This run uses the ASAP7 PDK with modified .lib files. The gates' delay, capacitance and power values were changed, so the results differ from those of the original ASAP7. The other PDK files (.lef, .gds, wire RC) are unchanged.

==> src/rtl/ps2_host_tx.sv <==
// PS/2 host-to-device transmitter: sends one command byte to the keyboard using the
// request-to-send sequence on shared open-drain clock/data lines (active-high pull-low outputs).
module ps2_host_tx #(
    parameter int unsigned INHIBIT_CYCLES = 2048,
    parameter int unsigned TIMEOUT_CYCLES = 262143
) (
    input  logic       clk_i,
    input  logic       rst_ni,
    input  logic [7:0] tx_data_i,
    input  logic       tx_start_i,
    output logic       tx_busy_o,
    output logic       tx_done_o,
    output logic       tx_err_o,
    input  logic       kb_clk_i,
    input  logic       kb_data_i,
    output logic       kb_clk_lo_o,
    output logic       kb_data_lo_o
);

    localparam int CNT_W = 18;
    localparam logic [CNT_W-1:0] INH_LAST = CNT_W'(INHIBIT_CYCLES - 1);
    localparam logic [CNT_W-1:0] TO_LAST  = CNT_W'(TIMEOUT_CYCLES - 1);

    localparam logic [2:0] ST_IDLE     = 3'd0;
    localparam logic [2:0] ST_INHIBIT  = 3'd1;
    localparam logic [2:0] ST_START    = 3'd2;
    localparam logic [2:0] ST_SHIFT    = 3'd3;
    localparam logic [2:0] ST_ACK      = 3'd4;
    localparam logic [2:0] ST_WAITIDLE = 3'd5;
    localparam logic [2:0] ST_FINISH   = 3'd6;

    function automatic logic odd_parity(input logic [7:0] d);
        return ~^d;
    endfunction

    logic [2:0]       state_q, state_d;
    logic [9:0]       shift_q, shift_d;
    logic [CNT_W-1:0] cnt_q, cnt_d;
    logic [3:0]       idx_q, idx_d;
    logic             busy_q, busy_d;
    logic             done_q, done_d;
    logic             err_q, err_d;
    logic             clk_lo_q, clk_lo_d;
    logic             data_lo_q, data_lo_d;
    logic [2:0]       clk_sync_q;
    logic [1:0]       data_sync_q;
    logic             fe_s;
    logic             timeout_s;

    // Bits [1:0] are the two-stage synchronizer; bit 2 holds the previous synchronized clock.
    assign fe_s      = clk_sync_q[2] & ~clk_sync_q[1];
    assign timeout_s = (cnt_q == TO_LAST);

    // Next-state and output decode for the transmit sequence
    always_comb begin
        state_d   = state_q;
        shift_d   = shift_q;
        cnt_d     = cnt_q;
        idx_d     = idx_q;
        busy_d    = busy_q;
        done_d    = 1'b0;
        err_d     = err_q;
        clk_lo_d  = clk_lo_q;
        data_lo_d = data_lo_q;
        case (state_q)
            ST_IDLE: begin
                clk_lo_d  = 1'b0;
                data_lo_d = 1'b0;
                if (tx_start_i) begin
                    state_d  = ST_INHIBIT;
                    shift_d  = {1'b1, odd_parity(tx_data_i), tx_data_i};
                    err_d    = 1'b0;
                    cnt_d    = '0;
                    busy_d   = 1'b1;
                    clk_lo_d = 1'b1;
                end else begin
                    busy_d = 1'b0;
                end
            end
            ST_INHIBIT: begin
                if (cnt_q == INH_LAST) begin
                    state_d   = ST_START;
                    data_lo_d = 1'b1;
                end else begin
                    cnt_d = cnt_q + 18'd1;
                end
            end
            ST_START: begin
                state_d  = ST_SHIFT;
                clk_lo_d = 1'b0;
                cnt_d    = '0;
                idx_d    = 4'd0;
            end
            ST_SHIFT, ST_ACK, ST_WAITIDLE: begin
                if (timeout_s) begin
                    state_d   = ST_FINISH;
                    err_d     = 1'b1;
                    clk_lo_d  = 1'b0;
                    data_lo_d = 1'b0;
                    done_d    = 1'b1;
                    busy_d    = 1'b0;
                end else begin
                    cnt_d = cnt_q + 18'd1;
                    if (state_q == ST_SHIFT) begin
                        if (fe_s) begin
                            data_lo_d = ~shift_q[0];
                            shift_d   = {1'b0, shift_q[9:1]};
                            idx_d     = idx_q + 4'd1;
                            if (idx_q == 4'd9) begin
                                state_d = ST_ACK;
                            end else begin
                                state_d = ST_SHIFT;
                            end
                        end else begin
                            state_d = ST_SHIFT;
                        end
                    end else if (state_q == ST_ACK) begin
                        if (fe_s) begin
                            err_d   = data_sync_q[1];
                            state_d = ST_WAITIDLE;
                        end else begin
                            state_d = ST_ACK;
                        end
                    end else begin
                        if (clk_sync_q[1] && data_sync_q[1]) begin
                            state_d = ST_FINISH;
                            done_d  = 1'b1;
                            busy_d  = 1'b0;
                        end else begin
                            state_d = ST_WAITIDLE;
                        end
                    end
                end
            end
            ST_FINISH: begin
                state_d = ST_IDLE;
            end
            default: begin
                state_d   = ST_IDLE;
                busy_d    = 1'b0;
                clk_lo_d  = 1'b0;
                data_lo_d = 1'b0;
            end
        endcase
    end

    // Pin synchronizers; reset to the released (high) level so no false edge appears
    always_ff @(posedge clk_i or negedge rst_ni) begin
        if (!rst_ni) begin
            clk_sync_q  <= 3'b111;
            data_sync_q <= 2'b11;
        end else begin
            clk_sync_q  <= {clk_sync_q[1:0], kb_clk_i};
            data_sync_q <= {data_sync_q[0], kb_data_i};
        end
    end

    // State, datapath and registered outputs
    always_ff @(posedge clk_i or negedge rst_ni) begin
        if (!rst_ni) begin
            state_q   <= ST_IDLE;
            shift_q   <= 10'd0;
            cnt_q     <= '0;
            idx_q     <= 4'd0;
            busy_q    <= 1'b0;
            done_q    <= 1'b0;
            err_q     <= 1'b0;
            clk_lo_q  <= 1'b0;
            data_lo_q <= 1'b0;
        end else begin
            state_q   <= state_d;
            shift_q   <= shift_d;
            cnt_q     <= cnt_d;
            idx_q     <= idx_d;
            busy_q    <= busy_d;
            done_q    <= done_d;
            err_q     <= err_d;
            clk_lo_q  <= clk_lo_d;
            data_lo_q <= data_lo_d;
        end
    end

    assign tx_busy_o    = busy_q;
    assign tx_done_o    = done_q;
    assign tx_err_o     = err_q;
    assign kb_clk_lo_o  = clk_lo_q;
    assign kb_data_lo_o = data_lo_q;

endmodule
==> config.mk <==
export PLATFORM = asap7
export DESIGN_NAME = ps2_host_tx
export DESIGN_NICKNAME = d
export VERILOG_FILES = /design/src/rtl/ps2_host_tx.sv
export SDC_FILE = /design/constraint.sdc
export NUM_CORES = 1
export LEC_CHECK = 0
export BC_NLDM_LIB_FILES = /design/modified/asap7sc7p5t_AO_RVT_FF_nldm_211120.lib /design/modified/asap7sc7p5t_INVBUF_RVT_FF_nldm_220122.lib /design/modified/asap7sc7p5t_OA_RVT_FF_nldm_211120.lib /design/modified/asap7sc7p5t_SIMPLE_RVT_FF_nldm_211120.lib /design/modified/asap7sc7p5t_SEQ_RVT_FF_nldm_220123.lib
export BUFFER_PORTS_ARGS = -buffer_cell BUFx2_ASAP7_75t_R
export CELL_PAD_IN_SITES_DETAIL_PLACEMENT = 0
export CELL_PAD_IN_SITES_GLOBAL_PLACEMENT = 1
export CORE_UTILIZATION = 50
export CORNER = BC
export DETAILED_ROUTE_END_ITERATION = 10
export PLACE_DENSITY = 0.8
export SLEW_MARGIN = 10
export SYNTH_ARGS = -nofsm -noshare
export SYNTH_HDL_FRONTEND = slang
export SYNTH_SLANG_ARGS = --single-unit
==> constraint.sdc <==
# times in ps, capacitances in fF
create_clock -name clk_i -period 843 [get_ports clk_i]
set_clock_uncertainty 20 [all_clocks]
set_input_delay 168.6 -clock clk_i [delete_from_list [all_inputs] [get_ports clk_i]]
set_output_delay 168.6 -clock clk_i [all_outputs]
set_load 5 [all_outputs]
==> asap7_excerpts/config.mk <==
# Some lines of asap7/config.mk
# A value set with ?= is a default, which the design's own settings replace.
export DONT_USE_CELLS          = *x1p*_ASAP7* *xp*_ASAP7*
export DONT_USE_CELLS          += SDF* ICG*
export IO_PLACER_H             ?= M4
export IO_PLACER_V             ?= M5
export PLACE_DENSITY ?= 0.60
export MIN_ROUTING_LAYER       ?= M2
export MIN_CLK_ROUTING_LAYER   ?= M4
export MAX_ROUTING_LAYER       ?= M7
==> asap7_excerpts/tech.lef <==
# Some lines of asap7/lef/asap7_tech_1x_201209.lef
LAYER M1
  TYPE ROUTING ;
  DIRECTION VERTICAL ;
  PITCH 0.036 ;
  WIDTH 0.018 ;
END M1
LAYER M2
  TYPE ROUTING ;
  DIRECTION HORIZONTAL ;
  WIDTH 0.018 ;
  PITCH 0.045 0.036 ;
END M2
LAYER M3
  TYPE ROUTING ;
  DIRECTION VERTICAL ;
  PITCH 0.036 ;
  WIDTH 0.018 ;
END M3
LAYER M4
  TYPE ROUTING ;
  DIRECTION HORIZONTAL ;
  PITCH 0.048 ;
  WIDTH 0.024 ;
END M4
LAYER M5
  TYPE ROUTING ;
  DIRECTION VERTICAL ;
  PITCH 0.048 ;
  WIDTH 0.024 ;
END M5
LAYER M6
  TYPE ROUTING ;
  DIRECTION HORIZONTAL ;
  PITCH 0.064 ;
  WIDTH 0.032 ;
END M6
LAYER M7
  TYPE ROUTING ;
  DIRECTION VERTICAL ;
  PITCH 0.064 ;
  WIDTH 0.032 ;
  TYPE ROUTING ;
  DIRECTION VERTICAL ;
END M7
# Some lines of asap7/lef/asap7sc7p5t_28_R_1x_220121a.lef
SITE asap7sc7p5t
  CLASS CORE ;
  SIZE 0.054 BY 0.270 ;
END asap7sc7p5t
==> asap7_excerpts/setRC.tcl <==
# Some lines of asap7/setRC.tcl
# kohm/um and fF/um, for estimates until the routed wires are extracted.
set_layer_rc -layer M2 -resistance 4.62311E-02 -capacitance 1.84542E-01
set_layer_rc -layer M3 -resistance 3.63251E-02 -capacitance 1.53955E-01
set_layer_rc -layer M4 -resistance 2.03083E-02 -capacitance 1.89434E-01
set_layer_rc -layer M5 -resistance 1.93005E-02 -capacitance 1.71593E-01
set_layer_rc -layer M6 -resistance 1.18619E-02 -capacitance 1.76146E-01
set_layer_rc -layer M7 -resistance 1.25311E-02 -capacitance 1.47030E-01
set_wire_rc -signal -resistance 3.23151E-02 -capacitance 1.73323E-01
set_wire_rc -clock -resistance 5.13971E-02 -capacitance 1.44549E-01
==> asap7_excerpts/modified/cells.lib <==
/* modified .lib (not the original values) */
/* Excerpt of the modified library that the flow read. Cells: for some kinds of gate, the type with
   the most instances after synthesis (run 1). Some cells of the worst setup path after layout (run
   1) are included. Some of that path's arcs have their delay table, with only the index points near
   the path's slews and loads. Of an arc's conditions, only those that set its delay on the path are
   kept. The other tables are samples, cut to their first index points. All files have the units and
   conditions of the first. Other cells, attributes and tables are omitted. */
/* /design/modified/asap7sc7p5t_AO_RVT_FF_nldm_211120.lib (modified) */
library (asap7sc7p5t_AO_RVT_FF_nldm_211120) {
  delay_model : table_lookup;
  capacitive_load_unit (1,ff);
  leakage_power_unit : "1pW";
  time_unit : "1ps";
  voltage_unit : "1V";
  nom_voltage : 0.77;
  lu_table_template (delay_template_7x7_x1) {
    variable_1 : input_net_transition;
    variable_2 : total_output_net_capacitance;
  }
  cell (AO21x1_ASAP7_75t_R) {
    area : 0.08748;
    leakage_power () {
      value : 41.8277;
    }
    pin (Y) {
      direction : output;
      function : "(A1 * A2) + (B)";
      max_capacitance : 46.08;
    }
    pin (A1) {
      direction : input;
      capacitance : 0.582808;
    }
    pin (A2) {
      direction : input;
      capacitance : 0.596123;
    }
    pin (B) {
      direction : input;
      capacitance : 0.596395;
    }
  }
  cell (AOI211x1_ASAP7_75t_R) {
    area : 0.17496;
    pin (Y) {
      direction : output;
      function : "(!A1 * !B * !C) + (!A2 * !B * !C)";
      max_capacitance : 46.08;
      timing () {
        related_pin : "A1";
        timing_sense : negative_unate;
        timing_type : combinational;
        cell_fall (delay_template_7x7_x1) {
          index_1 ("80, 160, 320");
          index_2 ("5.76, 11.52");
          values ( \
            "48.0053, 72.705", \
            "59.6641, 87.7272", \
            "77.0303, 110.416" \
          );
        }
      }
    }
    pin (A1) {
      direction : input;
      capacitance : 0.860824;
    }
    pin (A2) {
      direction : input;
      capacitance : 0.93718;
    }
    pin (B) {
      direction : input;
      capacitance : 0.916569;
    }
    pin (C) {
      direction : input;
      capacitance : 0.996099;
    }
  }
}
/* /design/modified/asap7sc7p5t_INVBUF_RVT_FF_nldm_220122.lib (modified) */
library (asap7sc7p5t_INVBUF_RVT_FF_nldm_211120) {
  lu_table_template (delay_template_7x7_x1) {
    variable_1 : input_net_transition;
    variable_2 : total_output_net_capacitance;
  }
  power_lut_template (power_template_7x7_x1) {
    variable_1 : input_transition_time;
    variable_2 : total_output_net_capacitance;
  }
  cell (BUFx2_ASAP7_75t_R) {
    area : 0.0729;
    leakage_power () {
      value : 42.6195;
    }
    pin (Y) {
      direction : output;
      function : "A";
      max_capacitance : 92.16;
      timing () {
        related_pin : "A";
        timing_sense : positive_unate;
        timing_type : combinational;
        cell_rise (delay_template_7x7_x1) {
          index_1 ("5, 10, 20");
          index_2 ("1.44, 2.88");
          values ( \
            "21.6878, 25.5964", \
            "24.2937, 28.1924", \
            "28.912, 32.7863" \
          );
        }
      }
    }
    pin (A) {
      direction : input;
      capacitance : 0.68091;
    }
  }
  cell (INVx1_ASAP7_75t_R) {
    area : 0.04374;
    leakage_power () {
      value : 29.0284;
    }
    pin (Y) {
      direction : output;
      function : "!A";
      max_capacitance : 46.08;
      timing () {
        related_pin : "A";
        timing_sense : negative_unate;
        timing_type : combinational;
        cell_fall (delay_template_7x7_x1) {
          index_1 ("40, 80, 160");
          index_2 ("5.76, 11.52, 23.04");
          values ( \
            "29.1574, 43.7704, 72.1948", \
            "38.1208, 56.7475, 85.7249", \
            "49.0528, 74.2991, 111.977" \
          );
        }
      }
      internal_power () {
        related_pin : "A";
        rise_power (power_template_7x7_x1) {
          index_1 ("5, 10");
          index_2 ("0.72, 1.44");
          values ( \
            "0.195142, 0.200979", \
            "0.187889, 0.191401" \
          );
        }
      }
    }
    pin (A) {
      direction : input;
      capacitance : 0.752088;
    }
  }
}
/* /design/modified/asap7sc7p5t_OA_RVT_FF_nldm_211120.lib (modified) */
library (asap7sc7p5t_OA_RVT_FF_nldm_211120) {
  lu_table_template (delay_template_7x7_x1) {
    variable_1 : input_net_transition;
    variable_2 : total_output_net_capacitance;
  }
  power_lut_template (power_template_7x7_x1) {
    variable_1 : input_transition_time;
    variable_2 : total_output_net_capacitance;
  }
  cell (OA21x2_ASAP7_75t_R) {
    area : 0.10206;
    leakage_power () {
      value : 52.0929;
    }
    pin (Y) {
      direction : output;
      function : "(A1 * B) + (A2 * B)";
      max_capacitance : 92.16;
      internal_power () {
        related_pin : "B";
        when : "(!A1 * A2)";
        rise_power (power_template_7x7_x1) {
          index_1 ("5, 10, 20");
          index_2 ("1.44, 2.88, 5.76");
          values ( \
            "0.247632, 0.259092, 0.271862", \
            "0.240903, 0.251602, 0.265051", \
            "0.235479, 0.243135, 0.247852" \
          );
        }
      }
    }
    pin (A1) {
      direction : input;
      capacitance : 0.51942;
    }
    pin (A2) {
      direction : input;
      capacitance : 0.544732;
    }
    pin (B) {
      direction : input;
      capacitance : 0.53451;
    }
  }
  cell (OA22x2_ASAP7_75t_R) {
    area : 0.1458;
    pin (Y) {
      direction : output;
      function : "(A1 * B1) + (A1 * B2) + (A2 * B1) + (A2 * B2)";
      max_capacitance : 92.16;
      timing () {
        related_pin : "A2";
        timing_sense : positive_unate;
        timing_type : combinational;
        when : "(!A1 * B1 * !B2)";
        cell_rise (delay_template_7x7_x1) {
          index_1 ("80, 160");
          index_2 ("1.44, 2.88, 5.76");
          values ( \
            "39.6581, 43.18, 49.0463", \
            "48.5994, 52.4136, 58.472" \
          );
        }
      }
    }
    pin (A1) {
      direction : input;
      capacitance : 0.513084;
    }
    pin (A2) {
      direction : input;
      capacitance : 0.545656;
    }
    pin (B1) {
      direction : input;
      capacitance : 0.473091;
    }
    pin (B2) {
      direction : input;
      capacitance : 0.519293;
    }
  }
}
/* /design/modified/asap7sc7p5t_SIMPLE_RVT_FF_nldm_211120.lib (modified) */
library (asap7sc7p5t_SIMPLE_RVT_FF_nldm_250407) {
  lu_table_template (delay_template_7x7) {
    variable_1 : input_net_transition;
    variable_2 : total_output_net_capacitance;
  }
  cell (AND3x1_ASAP7_75t_R) {
    area : 0.08748;
    cell_leakage_power : 34.8204;
    leakage_power () {
      value : 34.8204;
    }
    pin (Y) {
      direction : output;
      function : "(A * B * C)";
      max_capacitance : 46.08;
      timing () {
        related_pin : "A";
        timing_sense : positive_unate;
        timing_type : combinational;
        cell_rise (delay_template_7x7) {
          index_1 ("5, 10");
          index_2 ("0.72, 1.44, 2.88");
          values ( \
            "17.4775, 20.318, 25.1684", \
            "18.8708, 21.6956, 26.5384" \
          );
        }
      }
    }
    pin (A) {
      direction : input;
      capacitance : 0.764387;
    }
    pin (B) {
      direction : input;
      capacitance : 0.716563;
    }
    pin (C) {
      direction : input;
      capacitance : 0.755138;
    }
  }
  cell (NAND2x1_ASAP7_75t_R) {
    area : 0.08748;
    cell_leakage_power : 45.2741;
    leakage_power () {
      value : 45.2741;
    }
    pin (Y) {
      direction : output;
      function : "(!A) + (!B)";
      max_capacitance : 46.08;
      timing () {
        related_pin : "A";
        timing_sense : negative_unate;
        timing_type : combinational;
        cell_rise (delay_template_7x7) {
          index_1 ("40, 80");
          index_2 ("5.76, 11.52, 23.04, 46.08");
          values ( \
            "40.188, 58.4832, 94.9055, 167.615", \
            "53.8996, 75.3408, 111.933, 184.63" \
          );
        }
      }
    }
    pin (A) {
      direction : input;
      capacitance : 0.884764;
    }
    pin (B) {
      direction : input;
      capacitance : 0.886051;
    }
  }
  cell (NOR2x1_ASAP7_75t_R) {
    area : 0.08748;
    cell_leakage_power : 25.6888;
    leakage_power () {
      value : 25.6888;
    }
    pin (Y) {
      direction : output;
      function : "(!A * !B)";
      max_capacitance : 46.08;
    }
    pin (A) {
      direction : input;
      capacitance : 0.947813;
    }
    pin (B) {
      direction : input;
      capacitance : 0.960645;
    }
  }
  cell (NOR3x1_ASAP7_75t_R) {
    area : 0.16038;
    pin (Y) {
      direction : output;
      function : "(!A * !B * !C)";
      max_capacitance : 46.08;
      timing () {
        related_pin : "A";
        timing_sense : negative_unate;
        timing_type : combinational;
        cell_rise (delay_template_7x7) {
          index_1 ("40, 80, 160, 320");
          index_2 ("5.76, 11.52");
          values ( \
            "52.6795, 79.2892", \
            "66.9027, 99.4238", \
            "85.0024, 127.447", \
            "107.514, 162.51" \
          );
        }
      }
    }
    pin (A) {
      direction : input;
      capacitance : 1.24865;
    }
    pin (B) {
      direction : input;
      capacitance : 1.21495;
    }
    pin (C) {
      direction : input;
      capacitance : 1.18076;
    }
  }
  cell (OR3x1_ASAP7_75t_R) {
    area : 0.08748;
    cell_leakage_power : 37.8595;
    leakage_power () {
      value : 37.8595;
    }
    pin (Y) {
      direction : output;
      function : "(A) + (B) + (C)";
      max_capacitance : 46.08;
      timing () {
        related_pin : "A";
        timing_sense : positive_unate;
        timing_type : combinational;
        cell_rise (delay_template_7x7) {
          index_1 ("5, 10, 20");
          index_2 ("0.72, 1.44, 2.88");
          values ( \
            "13.3806, 16.1686, 21.3942", \
            "15.2655, 18.057, 23.2927", \
            "17.8402, 20.6719, 25.9793" \
          );
        }
      }
    }
    pin (A) {
      direction : input;
      capacitance : 0.581789;
    }
    pin (B) {
      direction : input;
      capacitance : 0.545736;
    }
    pin (C) {
      direction : input;
      capacitance : 0.575179;
    }
  }
  cell (TIEHIx1_ASAP7_75t_R) {
    area : 0.04374;
    cell_leakage_power : 0.579447;
    leakage_power () {
      value : 0.579447;
    }
    pin (H) {
      direction : output;
      function : "1";
    }
  }
  cell (XNOR2x2_ASAP7_75t_R) {
    area : 0.16038;
    cell_leakage_power : 128.123;
    leakage_power () {
      value : 128.123;
    }
    pin (Y) {
      direction : output;
      function : "(A * B) + (!A * !B)";
      max_capacitance : 92.16;
      timing () {
        related_pin : "A";
        timing_sense : non_unate;
        timing_type : combinational;
        cell_rise (delay_template_7x7) {
          index_1 ("5, 10");
          index_2 ("1.44, 2.88");
          values ( \
            "33.7985, 37.4944", \
            "35.6818, 39.3865" \
          );
        }
      }
    }
    pin (A) {
      direction : input;
      capacitance : 0.876614;
    }
    pin (B) {
      direction : input;
      capacitance : 0.821615;
    }
  }
}
/* /design/modified/asap7sc7p5t_SEQ_RVT_FF_nldm_220123.lib (modified) */
library (asap7sc7p5t_SEQ_RVT_FF_nldm_220123) {
  lu_table_template (delay_template_7x7) {
    variable_1 : input_net_transition;
    variable_2 : total_output_net_capacitance;
  }
  power_lut_template (passive_power_template_7x1) {
    variable_1 : input_transition_time;
  }
  cell (DFFASRHQNx1_ASAP7_75t_R) {
    area : 0.37908;
    leakage_power () {
      value : 129.656;
    }
    pin (QN) {
      direction : output;
      function : "IQN";
      max_capacitance : 46.08;
      timing () {
        related_pin : "CLK";
        timing_sense : non_unate;
        timing_type : rising_edge;
        cell_rise (delay_template_7x7) {
          index_1 ("40, 80, 160");
          index_2 ("2.88, 5.76, 11.52");
          values ( \
            "61.0057, 71.8454, 90.311", \
            "66.7698, 77.6029, 96.0784", \
            "74.2146, 85.0547, 103.484" \
          );
        }
      }
    }
    pin (CLK) {
      direction : input;
      capacitance : 0.412585;
      internal_power () {
        when : "(!D * !RESETN * !SETN * !QN)";
        rise_power (passive_power_template_7x1) {
          index_1 ("5, 10");
          values ( \
            "0.438195, 0.431855" \
          );
        }
      }
    }
    pin (D) {
      direction : input;
      capacitance : 0.511212;
    }
    pin (RESETN) {
      direction : input;
      capacitance : 0.658385;
    }
    pin (SETN) {
      direction : input;
      capacitance : 0.954857;
    }
    ff (IQN,IQNN) {
      clear : "!SETN";
      clocked_on : "CLK";
      next_state : "!D";
      preset : "!RESETN";
    }
  }
}
Results with the modified .lib:
### Use of the excerpt's cells after synthesis (run 1)

Instances and area:

| cell | number | area (um^2) |
|---|---|---|
| DFFASRHQNx1 | 45 | 17.059 |
| INVx1 | 38 | 1.662 |
| OA21x2 | 29 | 2.960 |
| OR3x1 | 19 | 1.662 |
| AO21x1 | 17 | 1.487 |
| AND3x1 | 14 | 1.225 |
| NAND2x1 | 14 | 1.225 |
| BUFx2 | 14 | 1.021 |
| NOR2x1 | 9 | 0.787 |
| XNOR2x2 | 8 | 1.283 |
| AOI211x1 | 2 | 0.350 |
| NOR3x1 | 2 | 0.321 |
| OA22x2 | 1 | 0.146 |
| TIEHIx1 | 1 | 0.044 |
| other types (20) | 115 | 13.370 |
| all cells | 328 | 44.600 |

### Cell delays on the worst setup path of the routed design (run 1)

Loads are pin plus wire capacitance. Wire resistance can move a delay away from a plain table lookup.

| start of the path | value |
|---|---|
| path kind | reg-to-reg |
| clock arrival at the launching flip-flop | 73.1 ps |

Arc by arc:

| cell | arc | edges | wire delay to the input (ps) | input slew (ps) | load (fF) | arc delay (ps) | arrival at the output (ps) |
|---|---|---|---|---|---|---|---|
| DFFASRHQNx1 | CLK -> QN | rise -> rise | 0.0 | 49.8 | 9.67 | 85.5 | 158.6 |
| INVx1 | A -> Y | rise -> fall | 0.4 | 76.8 | 6.21 | 38.7 | 197.7 |
| NAND2x1 | A -> Y | fall -> rise | 0.3 | 50.9 | 22.14 | 94.5 | 292.6 |
| AOI211x1 | A1 -> Y | rise -> fall | 4.3 | 181.4 | 9.26 | 78.8 | 375.6 |
| NOR3x1 | A -> Y | fall -> rise | 1.2 | 120.2 | 6.91 | 83.2 | 460.1 |
| OA22x2 | A2 -> Y | rise -> rise | 0.5 | 121.4 | 0.61 | 42.2 | 502.8 |

| end of the path | value |
|---|---|
| data arrival time | 502.8 ps |
| required time | 880.5 ps |
| setup slack | 377.7 ps |

Results with the modified .lib:
==> impl_metrics.yaml, run 1 <==
logic_synthesis:
  synthCells: 328
  synthesis.area_um2: 44.60
  yosysWarningCount: 1
  synth_cell_type_count: 34
  syn_avg_cell_area_um2: 0.1360
  ys_ff_latch: 45
  ys_seq_area_frac: 0.3825
global_route:
  m4_usage: 0.01593
  grt_start_max_net_pins: 46
  grt_most_used_layer: "M2"
  gr-usage-m2: 0.2114
  grt_pass1_wl_um: 1472
  grt_usage: 0.08412
  grtUsagem3: 0.1653
  grt_pass1_vias: 3019
  grt_overflow_total: 0
cells_and_area:
  drive_above_1_share: 0.2540
  ff_latch_area_um2: 17.06
  nFillCells: 493
  num_antenna_cells: 0
  final_cell_count_no_fill: 446
  multi_input_comb_area_um2: 24.26
  nets: 390
  area_growth_syn_to_layout_pct: 10.13
worst_setup_path:
  worstPathArrival_ps: 503
  r2r-end: "shift_q[8]$_DFFE_PN0P_"
  path_cells: "INVx1, NAND2x1, AOI211x1, NOR3x1, OA22x2"
  reg2reg_setup_slack_ps: 378
  cpMaxStageDelayCell: "NAND2x1"
  required_ps: 881
  path_buf_inv: 1
  timing.rr.start: "state_q[2]$_DFFE_PN0P_"
  slowest_delay_ps: 95
  start_kind: "flip-flop"
  worstSetupPathType: "flip-flop to flip-flop"
  crit_family: "simple AND/OR/NAND/NOR gates"
  path_max_fanout: 26
  startpoint: "state_q[2]$_DFFE_PN0P_"
  worstSetupEndpointType: "flip-flop"
  reg2reg_depth: 5
route:
  vias: 3391
  ant_nets: 0
  via_per_inst: 7.603
  routedWlPerCell_um: 2.011
  drt_iter0_drc: 93
  drt_pass1_iterations: 4
  drcViolationCount: 0
  wl_um: 897
hold_path:
  min-delay-start: "data_sync_q[0]$_DFF_PN1_"
  hold_path_end: "data_sync_q[1]$_DFF_PN1_"
  hold_depth: 1
  hold_class: "flip-flop to flip-flop"
sta:
  max_freq_mhz: 2149
  worst_pin_slew_ps: 221.7
  grt_setup_unrepaired: "no"
  min_period_ps: 465.3
  hold_viol: 0
  fin_crit_sh: 0.5520
  max_slew_margin: 0.3072
  finalMaxSlewViolations: 0
  tns_ps: 0
  setup_viol: 0
floorplanning:
  dieArea_um2: 131.0
  core_area_um2: 86.26
  io-pin-count: 18
  initial_core_util: 0.5171
  fp.dieH_um: 11.44
  fp.dieW_um: 11.44
  row_count: 34
pwr:
  irDropWorstVdd_uv: 2723
  p_leak_nw: 13.33
  p_per_area_nw_per_um2: 10030
clock_network:
  clock_path_buffers: 2
  clock-sinks: 45
  cts_buffers: 5
  htree_levels: 2
  hold_buffers: 0
  worstSkewPairLatency_ps: 74
  path_clk_slew_ps: 50
  cts_tree: "built"
  cts_setup_buffers: 0
  cts-resized-gates: 0
  root_buffer: "BUFx2"
place:
  portBuffers: 17
  hpwl_um: 637.5
  dp.cells: 438
  gp_congestion: 0.5617
status:
  status: "completed"
flow_run:
  cap_violations: 0
## cell usage after synthesis
library cell	count	share of area
OA222x2	2	0.0078
BUFx2	14	0.023
OR4x1	12	0.027
OR3x1	19	0.037
BUFx6f	2	0.0065
OA31x2	1	0.0049
INVx1	38	0.037
AND2x2	9	0.018
TIEHIx1	1	0.00098
XNOR2x2	8	0.029
AO22x1	3	0.0088
OR5x2	1	0.0029
AO211x2	1	0.0052
AND4x1	8	0.018
OA211x2	10	0.026
NOR3x1	2	0.0072
OR2x2	7	0.014
OR5x1	12	0.031
NAND2x1	14	0.027
NOR2x1	9	0.018
OAI22x1	12	0.039
AO32x1	4	0.010
AOI211x1	2	0.0078
AO21x1	17	0.033
OAI21x1	9	0.024
OA21x2	29	0.066
BUFx3	3	0.0059
OA22x2	1	0.0033
AND4x2	1	0.0026
AOI21x1	13	0.034
DFFASRHQNx1	45	0.38
AND3x1	14	0.027
AND5x1	4	0.010
OR4x2	1	0.0026
## area by class of cell
class,count,share of cell area
Inverter,38,0.03384
Tap cell,68,0.04037
Multi-Input combinational cell,225,0.4939
Timing Repair Buffer,17,0.02523
Sequential cell,45,0.3473
Tie cell,45,0.04007
Clock buffer,8,0.01929
## report_power, final
group	switching [mW]	internal, mW
logic	0.123	0.144
clock network	0.0256	0.0475
registers	0.0250	0.127
## stage by stage
stage	utilization	hold WS (ps)	cell area, µm²	worst slack (ps)	total power, mW
6_report	0.5695	16.38	49.12	377.7	0.4925
5_1_grt	0.5695	16.92	49.12	362.5	0.5071
4_1_cts	0.5695	16.41	49.12	385.1	0.4910
3_5_place_dp	0.5585	15.53	48.17	393.6	0.4200
3_3_place_gp	0.5585	15.00	48.17	400.9	0.4188
2_1_floorplan	-	14.51	46.52	477.2	0.4004
## flip-flops by register name (all words and copies together) (netlist names)
register      flops
clk_sync_q        3
cnt_q            18
data_sync_q       2
idx_q             4
kb_clk_lo_o       1
kb_data_lo_o      1
shift_q          10
state_q           3
tx_busy_o         1
tx_done_o         1
tx_err_o          1
## worst max path at each step
| stage | endpoint | slack (ps) | depth (start not counted) |
|---|---|---|---|
| floorplan | cnt_q[16]$_DFFE_PN0P_ | 477 | 5 |
| global placement | shift_q[8]$_DFFE_PN0P_ | 401 | 5 |
| detailed placement | shift_q[8]$_DFFE_PN0P_ | 394 | 5 |
| CTS | shift_q[8]$_DFFE_PN0P_ | 385 | 5 |
| global route | shift_q[8]$_DFFE_PN0P_ | 362 | 5 |
| finish | shift_q[8]$_DFFE_PN0P_ | 378 | 5 |
## cell families after synthesis
kind of cell,count (synthesis),synth area share
other,1,0.0009807
flip-flops,45,0.3825
buffers and inverters,57,0.07257
XOR/XNOR,8,0.02877
AND/OR/NAND/NOR,113,0.2442
AO/OA/AOI/OAI,104,0.2710
## metal layers
| layer | share of wire | up-vias | routed length, µm |
|---|---|---|---|
| M7 | 0 | - | 0 |
| M6 | 0 | 0 | 0 |
| M5 | 0.022 | 0 | 20 |
| M4 | 0.088 | 24 | 79 |
| M3 | 0.49 | 213 | 442 |
| M2 | 0.39 | 1898 | 354 |
| M1 | - | 1256 | - |
## worst register-to-register path, stage delays in order (launching register included)
cell and delay [ps]:
DFFASRHQNx1 86, INVx1 39, NAND2x1 95, AOI211x1 83
NOR3x1 84, OA22x2 43
## cell usage in the layout (no fill, tap or decap), types with 2 or more instances in the layout
master	instances
AO21x1	17
AO22x1	3
BUFx12	2
XNOR2x2	8
AND5x1	4
OR2x2	7
AOI21x1	13
BUFx2	22
AND4x1	8
OR5x1	12
DFFASRHQNx1	45
NOR3x1	2
OAI21x1	9
NAND2x1	14
AND3x1	14
OA222x2	2
OA21x2	29
OR4x1	12
AOI211x1	2
INVx1	38
AND2x2	9
OA211x2	10
AO32x1	4
TIEHIx1	45
OR3x1	19
OAI22x1	12
NOR2x1	9
No activity file was read; power rests on OpenSTA's default activity.
==> run 2: changes to the inputs <==
ABC_AREA = 1   (was not set)
CORE_UTILIZATION = 45   (was 50)
PLACE_DENSITY = 0.77   (was 0.8)
clock period = 420 ps   (was 843 ps; I/O delays follow)
Results with the modified .lib:
==> run 2 against run 1 <==
  * Critical path depth grew 3
  * Flip-flop and latch count is the same
  * Die area is 20% higher
  * Final area rose by 13%
  * Worst setup slack lost 310 ps
  * Register-to-register slack lost 310 ps
  * Area after synthesis grew 12%
  * Count of clock-buffer cells in the layout fell by 1
  * Utilization decreased by 5.3 points
  * First-iteration DRC count decreased by 59%
  * Clock power increased by 58%
  * Power rose by 80%
==> impl_metrics.yaml, run 2 <==
status:
  status: "completed"
worst_setup_path:
  crit_family: "simple AND/OR/NAND/NOR gates"
  cpMaxStageDelayCell: "DFFASRHQNx1"
  cp_common_cell: "NOR2x2"
  worstPathArrival_ps: 390
  path_cells: "NOR2x2, NAND2x2, NOR2x2, NAND3x1, AOI21x1, NOR2x2, NAND2x1, NAND2x1"
  path_buf_inv: 0
  path_max_fanout: 10
  start_kind: "flip-flop"
  required_ps: 458
  worstSetupPathType: "flip-flop to flip-flop"
  slowest_delay_ps: 70
  worstSetupEndpointType: "flip-flop"
cells_and_area:
  num_antenna_cells: 0
  fin_util: 0.5170
  final_cell_mix: "73 x INVx1, 56 x NAND2x1, 52 x OAI21x1"
  largest_register_ffs: 18
  drive_above_1_share: 0.1800
  nets: 474
  area_growth_syn_to_layout_pct: 10.98
  layout_commonest_cell: "INVx1"
  ff_latch_area_um2: 17.06
  multi_input_comb_area_um2: 28.20
  reg.largest.list: "cnt_q: 18 flops, shift_q: 10 flops, idx_q: 4 flops"
  nFillCells: 609
  top_register: "cnt_q"
hold_path:
  hold_class: "input port to asynchronous set/reset pin"
route:
  vias: 3353
  drcViolationCount: 0
  via_per_inst: 6.244
  routedWlPerCell_um: 1.609
  drt_pass1_iterations: 4
  ant_nets: 0
  wl_um: 864
  drt_iter0_drc: 38
place:
  hpwl_um: 638.3
  gp_congestion: 0.5195
  portBuffers: 17
pwr:
  p_leak_nw: 16.37
  p_per_area_nw_per_um2: 15950
  irDropWorstVdd_uv: 5101
floorplanning:
  fp.dieH_um: 12.55
  core_area_um2: 107.5
  io-pin-count: 18
  dieArea_um2: 157.5
  fp.dieW_um: 12.55
  row_count: 38
  initial_core_util: 0.4658
sta:
  tns_ps: 0
  hold_viol: 0
  min_period_ps: 351.9
  max_freq_mhz: 2842
  max_slew_margin: 0.5953
  worst_pin_slew_ps: 129.5
  grt_setup_unrepaired: "no"
  finalMaxSlewViolations: 0
  fin_crit_sh: 0.8379
  setup_viol: 0
logic_synthesis:
  netlist_top_cells_count: "73 x INVx1, 56 x NAND2x1, 52 x OAI21x1"
  async_reset_ff_frac: 1.000
  synth_cell_type_count: 32
  yosys.area.top_type: "DFFASRHQNx1"
  synthCells: 395
  synth_compound_area_frac: 0.2563
  synth_fa_ha_area_frac: 0
  yosysWarningCount: 1
  synthesis.area_um2: 50.07
  synth_xor_area_frac: 0.02563
  syn_avg_cell_area_um2: 0.1268
  synth-simple-area-share: 0.2813
  ys_ff_latch: 45
  synth_area_leaders: "DFFASRHQNx1 34%, OAI21x1 12%, NAND2x1 9.8%"
  synth_top_area_share: 0.3407
  ys_seq_area_frac: 0.3407
  synthFlopType: "DFFASRHQNx1"
  synth.most_common_cell: "INVx1"
  synth_comb_area_leader: "simple AND/OR/NAND/NOR gates"
flow_run:
  cap_violations: 0
global_route:
  grt_usage: 0.07050
  grt_overflow_total: 0
  grt_pass1_vias: 3187
  grt_start_max_net_pins: 25
  grt_pass1_wl_um: 1498
clock_network:
  htree_levels: 2
  clock-sinks: 45
  path_clk_slew_ps: 46
  root_buffer: "BUFx2"
  cts_buffers: 5
  cts_setup_buffers: 0
  cts_tree: "built"
  worstSkewPairLatency_ps: 73
  clock_path_buffers: 2
==> run 2: cell count changes after synthesis, moves of 10 or more <==
cell     before  now
OAI21x1       9   52
NAND2x1      14   56
INVx1        38   73
OA21x2       29    6
OR3x1        19    1
AO21x1       17   30
AOI21x1      13   25
OR5x1        12    0
BUFx2        14    3
NAND3x1       0   11
OAI22x1      12    1
OA211x2      10    0
==> run 2: what timing repair did <==
action                    4_1_cts  5_1_grt
hold endpoints to repair        2        0
hold buffers                    2        0
gates resized for setup         0        0
==> run 2: final cells by class <==
class	instances	area share
Sequential cell	45	0.3070
Tap cell	76	0.03988
Clock buffer	7	0.01286
Multi-Input combinational cell	262	0.5075
Tie cell	45	0.03542
Inverter	77	0.06298
Timing Repair Buffer	25	0.03437
==> run 2: kinds of logic (layout without fill, tap and decap cells) <==
logic type,count (synthesis),count (layout)
and+or+nand+nor,138,138
DFF,45,45
buffers and inverters,87,109
xor gates and xnor gates,8,8
other,1,45
AOI/OAI and AO/OA,116,116
==> run 2: worst paths after layout <==
kind	startpoint	endpoint	slack, ps	depth (start not counted)
max	cnt_q[8]$_DFFE_PN0P_	shift_q[3]$_DFFE_PN0P_	68	8
min	rst_ni	cnt_q[15]$_DFFE_PN0P_	7	1
max reg2reg	cnt_q[8]$_DFFE_PN0P_	shift_q[3]$_DFFE_PN0P_	68	8
min reg2reg	clk_sync_q[0]$_DFF_PN1_	clk_sync_q[1]$_DFF_PN1_	17	1
max in group asynchronous	rst_ni	shift_q[1]$_DFFE_PN0P_	265	2
min in group clk_i	kb_data_i	data_sync_q[0]$_DFF_PN1_	11	2
==> run 2: stage by stage <==
stage / total power, mW / std cells / setup WS, ps / area (µm²) / hold WS, ps
after floorplan: 0.7451 / 439 / 92.91 / 51.99 / 14.51
after global placement: 0.7769 / 528 / 75.79 / 54.70 / 14.62
after detailed placement: 0.7774 / 528 / 74.61 / 54.70 / 15.17
after CTS: 0.8915 / 537 / 65.68 / 55.56 / 9.220
after global routing: 0.9222 / 537 / 48.35 / 55.56 / 5.789
final: 0.8863 / 537 / 68.08 / 55.56 / 7.356
==> run 2: routing by layer <==
metal,GRT usage,routed length (µm)
M2,0.1690,351
M3,0.1413,442
M4,0.01437,50
M5,0.01842,20
M6,0,0
M7,0,0
==> run 2: power breakdown <==
part | leakage, nW | internal [mW] | switching, mW | total [mW]
clock network | 0.261 | 0.0663 | 0.0491 | 0.115
registers | 3.30 | 0.236 | 0.0341 | 0.270
logic | 12.8 | 0.215 | 0.286 | 0.501
total | 16.4 | 0.517 | 0.369 | 0.886
==> run 3: changes to the inputs <==
CORE_UTILIZATION = 50   (was 45)
PLACE_DENSITY = 0.81   (was 0.77)
clock period = 355 ps   (was 420 ps; I/O delays follow)
Results with the modified .lib:
==> run 3 against run 2 <==
  * Flip-flop and latch count unchanged
  * Count of clock-buffer cells in the layout unchanged
  * Final area increased by 1.1%
  * Clock power increased by 17%
  * Global-route usage increased by 0.61 points
  * Utilization increased by 6.5 points
  * Worst hold slack improved by 6.5 ps
  * Non-clock buffer count increased by 8
  * Critical path type unchanged
  * Critical endpoint is now cnt_q[0]$_DFFE_PN0P_
  * Largest power group unchanged
  * Highest routed layer unchanged
==> impl_metrics.yaml, run 3 (synthesis results as in run 2) <==
status:
  status: "completed"
cells_and_area:
  fin_util: 0.5817
  num_antenna_cells: 0
  final_cell_mix: "73 x INVx1, 56 x NAND2x1, 52 x OAI21x1"
  final_cell_count_no_fill: 541
  ff_latch_area_um2: 17.06
  largest_register_ffs: 18
  nets: 482
  drive_above_1_share: 0.1940
  top_register: "cnt_q"
  reg.largest.list: "cnt_q: 18 flops, shift_q: 10 flops, idx_q: 4 flops"
  nFillCells: 568
  area_growth_syn_to_layout_pct: 12.20
  final_area_um2: 56.18
  multi_input_comb_area_um2: 28.20
  layout_commonest_cell: "INVx1"
route:
  drcViolationCount: 0
  drt_pass1_iterations: 4
  wl_um: 867
  drt_iter0_drc: 59
  via_per_inst: 6.268
  ant_nets: 0
  routedWlPerCell_um: 1.603
  vias: 3391
sta:
  fin_crit_sh: 0.9387
  fin_hold_ws_ps: 13.90
  hold_viol: 0
  setup_viol: 0
  min_period_ps: 333.2
  grt_setup_unrepaired: "no"
  fin_ws_ps: 21.77
  max_freq_mhz: 3001
  tns_ps: 0
  worst_pin_slew_ps: 183.7
  finalMaxSlewViolations: 0
  max_slew_margin: 0.4260
global_route:
  grt_start_max_net_pins: 37
  gr-usage-m2: 0.1763
  grtUsagem3: 0.1644
  grt_pass1_wl_um: 1496
  m4_usage: 0.01168
  grt_pass1_vias: 3286
  grt_usage: 0.07662
  grt_most_used_layer: "M2"
  grt_overflow_total: 0
pwr:
  p_leak_nw: 16.80
  p_seq_frac: 0.300
  p_total_mw: 1.060
  intPower_mw: 0.6205
  p_per_area_nw_per_um2: 18870
  irDropWorstVdd_uv: 6851
  p_clk_frac: 0.127
  power.switching_mw: 0.4395
  p_sw_frac: 0.4146
  comb_power_share: 0.572
floorplanning:
  io-pin-count: 18
  fp.dieH_um: 12.01
  row_count: 36
  core_area_um2: 96.58
  fp.dieW_um: 12.01
  dieArea_um2: 144.1
  initial_core_util: 0.5184
clock_network:
  cts_tree: "built"
  clock_path_buffers: 2
  cts_buffers: 5
  path_clk_slew_ps: 45
  worstSkewPairLatency_ps: 72
  root_buffer: "BUFx2"
  htree_levels: 2
  cts-resized-gates: 0
  clock-sinks: 45
worst_setup_path:
  start_kind: "flip-flop"
  required_ps: 391
  reg2reg_depth: 8
  path_max_fanout: 18
  worstPathArrival_ps: 370
  worstSetupEndpointType: "flip-flop"
  worstSetupPathType: "flip-flop to flip-flop"
place:
  gp_congestion: 0.5213
  preCtsSetupSlack_ps: 28.04
  hpwl_um: 651.3
  placed_area_um2: 55.17
  dp.cells: 530
  portBuffers: 17
flow_run:
  cap_violations: 0
hold_path:
  hold_class: "input port to asynchronous set/reset pin"
==> run 3: power groups by stage <==
stage                     sequential [mW]  combinational [mW]  clock, mW
final                               0.318               0.607      0.135
after global routing                0.322               0.637      0.142
after CTS                           0.318               0.610      0.136
after detailed placement            0.324               0.607          0
after global placement              0.324               0.602          0
after floorplan                     0.317               0.564          0
==> run 3: cell type report <==
type,instances,share of cell area
Multi-Input combinational cell,262,0.5019
Sequential cell,45,0.3037
Inverter,77,0.06229
Timing Repair Buffer,33,0.04698
Tap cell,72,0.03737
Tie cell,45,0.03504
Clock buffer,7,0.01272
==> run 3: path summary, 6_finish.rpt <==
kind | start | end | slack (ps)
max | cnt_q[6]$_DFFE_PN0P_ | cnt_q[0]$_DFFE_PN0P_ | 22
min | rst_ni | cnt_q[10]$_DFFE_PN0P_ | 14
max reg2reg | cnt_q[6]$_DFFE_PN0P_ | cnt_q[0]$_DFFE_PN0P_ | 22
min reg2reg | data_sync_q[0]$_DFF_PN1_ | data_sync_q[1]$_DFF_PN1_ | 16
max in group asynchronous | rst_ni | cnt_q[2]$_DFFE_PN0P_ | 209
min in group clk_i | data_sync_q[0]$_DFF_PN1_ | data_sync_q[1]$_DFF_PN1_ | 16
==> run 3: what timing repair did <==
item,in CTS,in global routing
setup buffers,0,0
hold buffers,4,0
hold endpoints to repair,2,0
==> run 3: critical path, stage by stage (launching register included) <==
cell         delay (ps)
DFFASRHQNx1          70
NOR2x2               35
NAND2x2              26
INVx1                22
NAND3x1              31
NOR2x1               27
NAND2x1              23
NAND2x2              37
OAI21x1              25
==> run 3: layer usage <==
layer,up-vias,wire length [µm]
M1,1359,-
M2,1901,354
M3,112,455
M4,19,37
M5,0,19
M6,0,0
M7,-,0
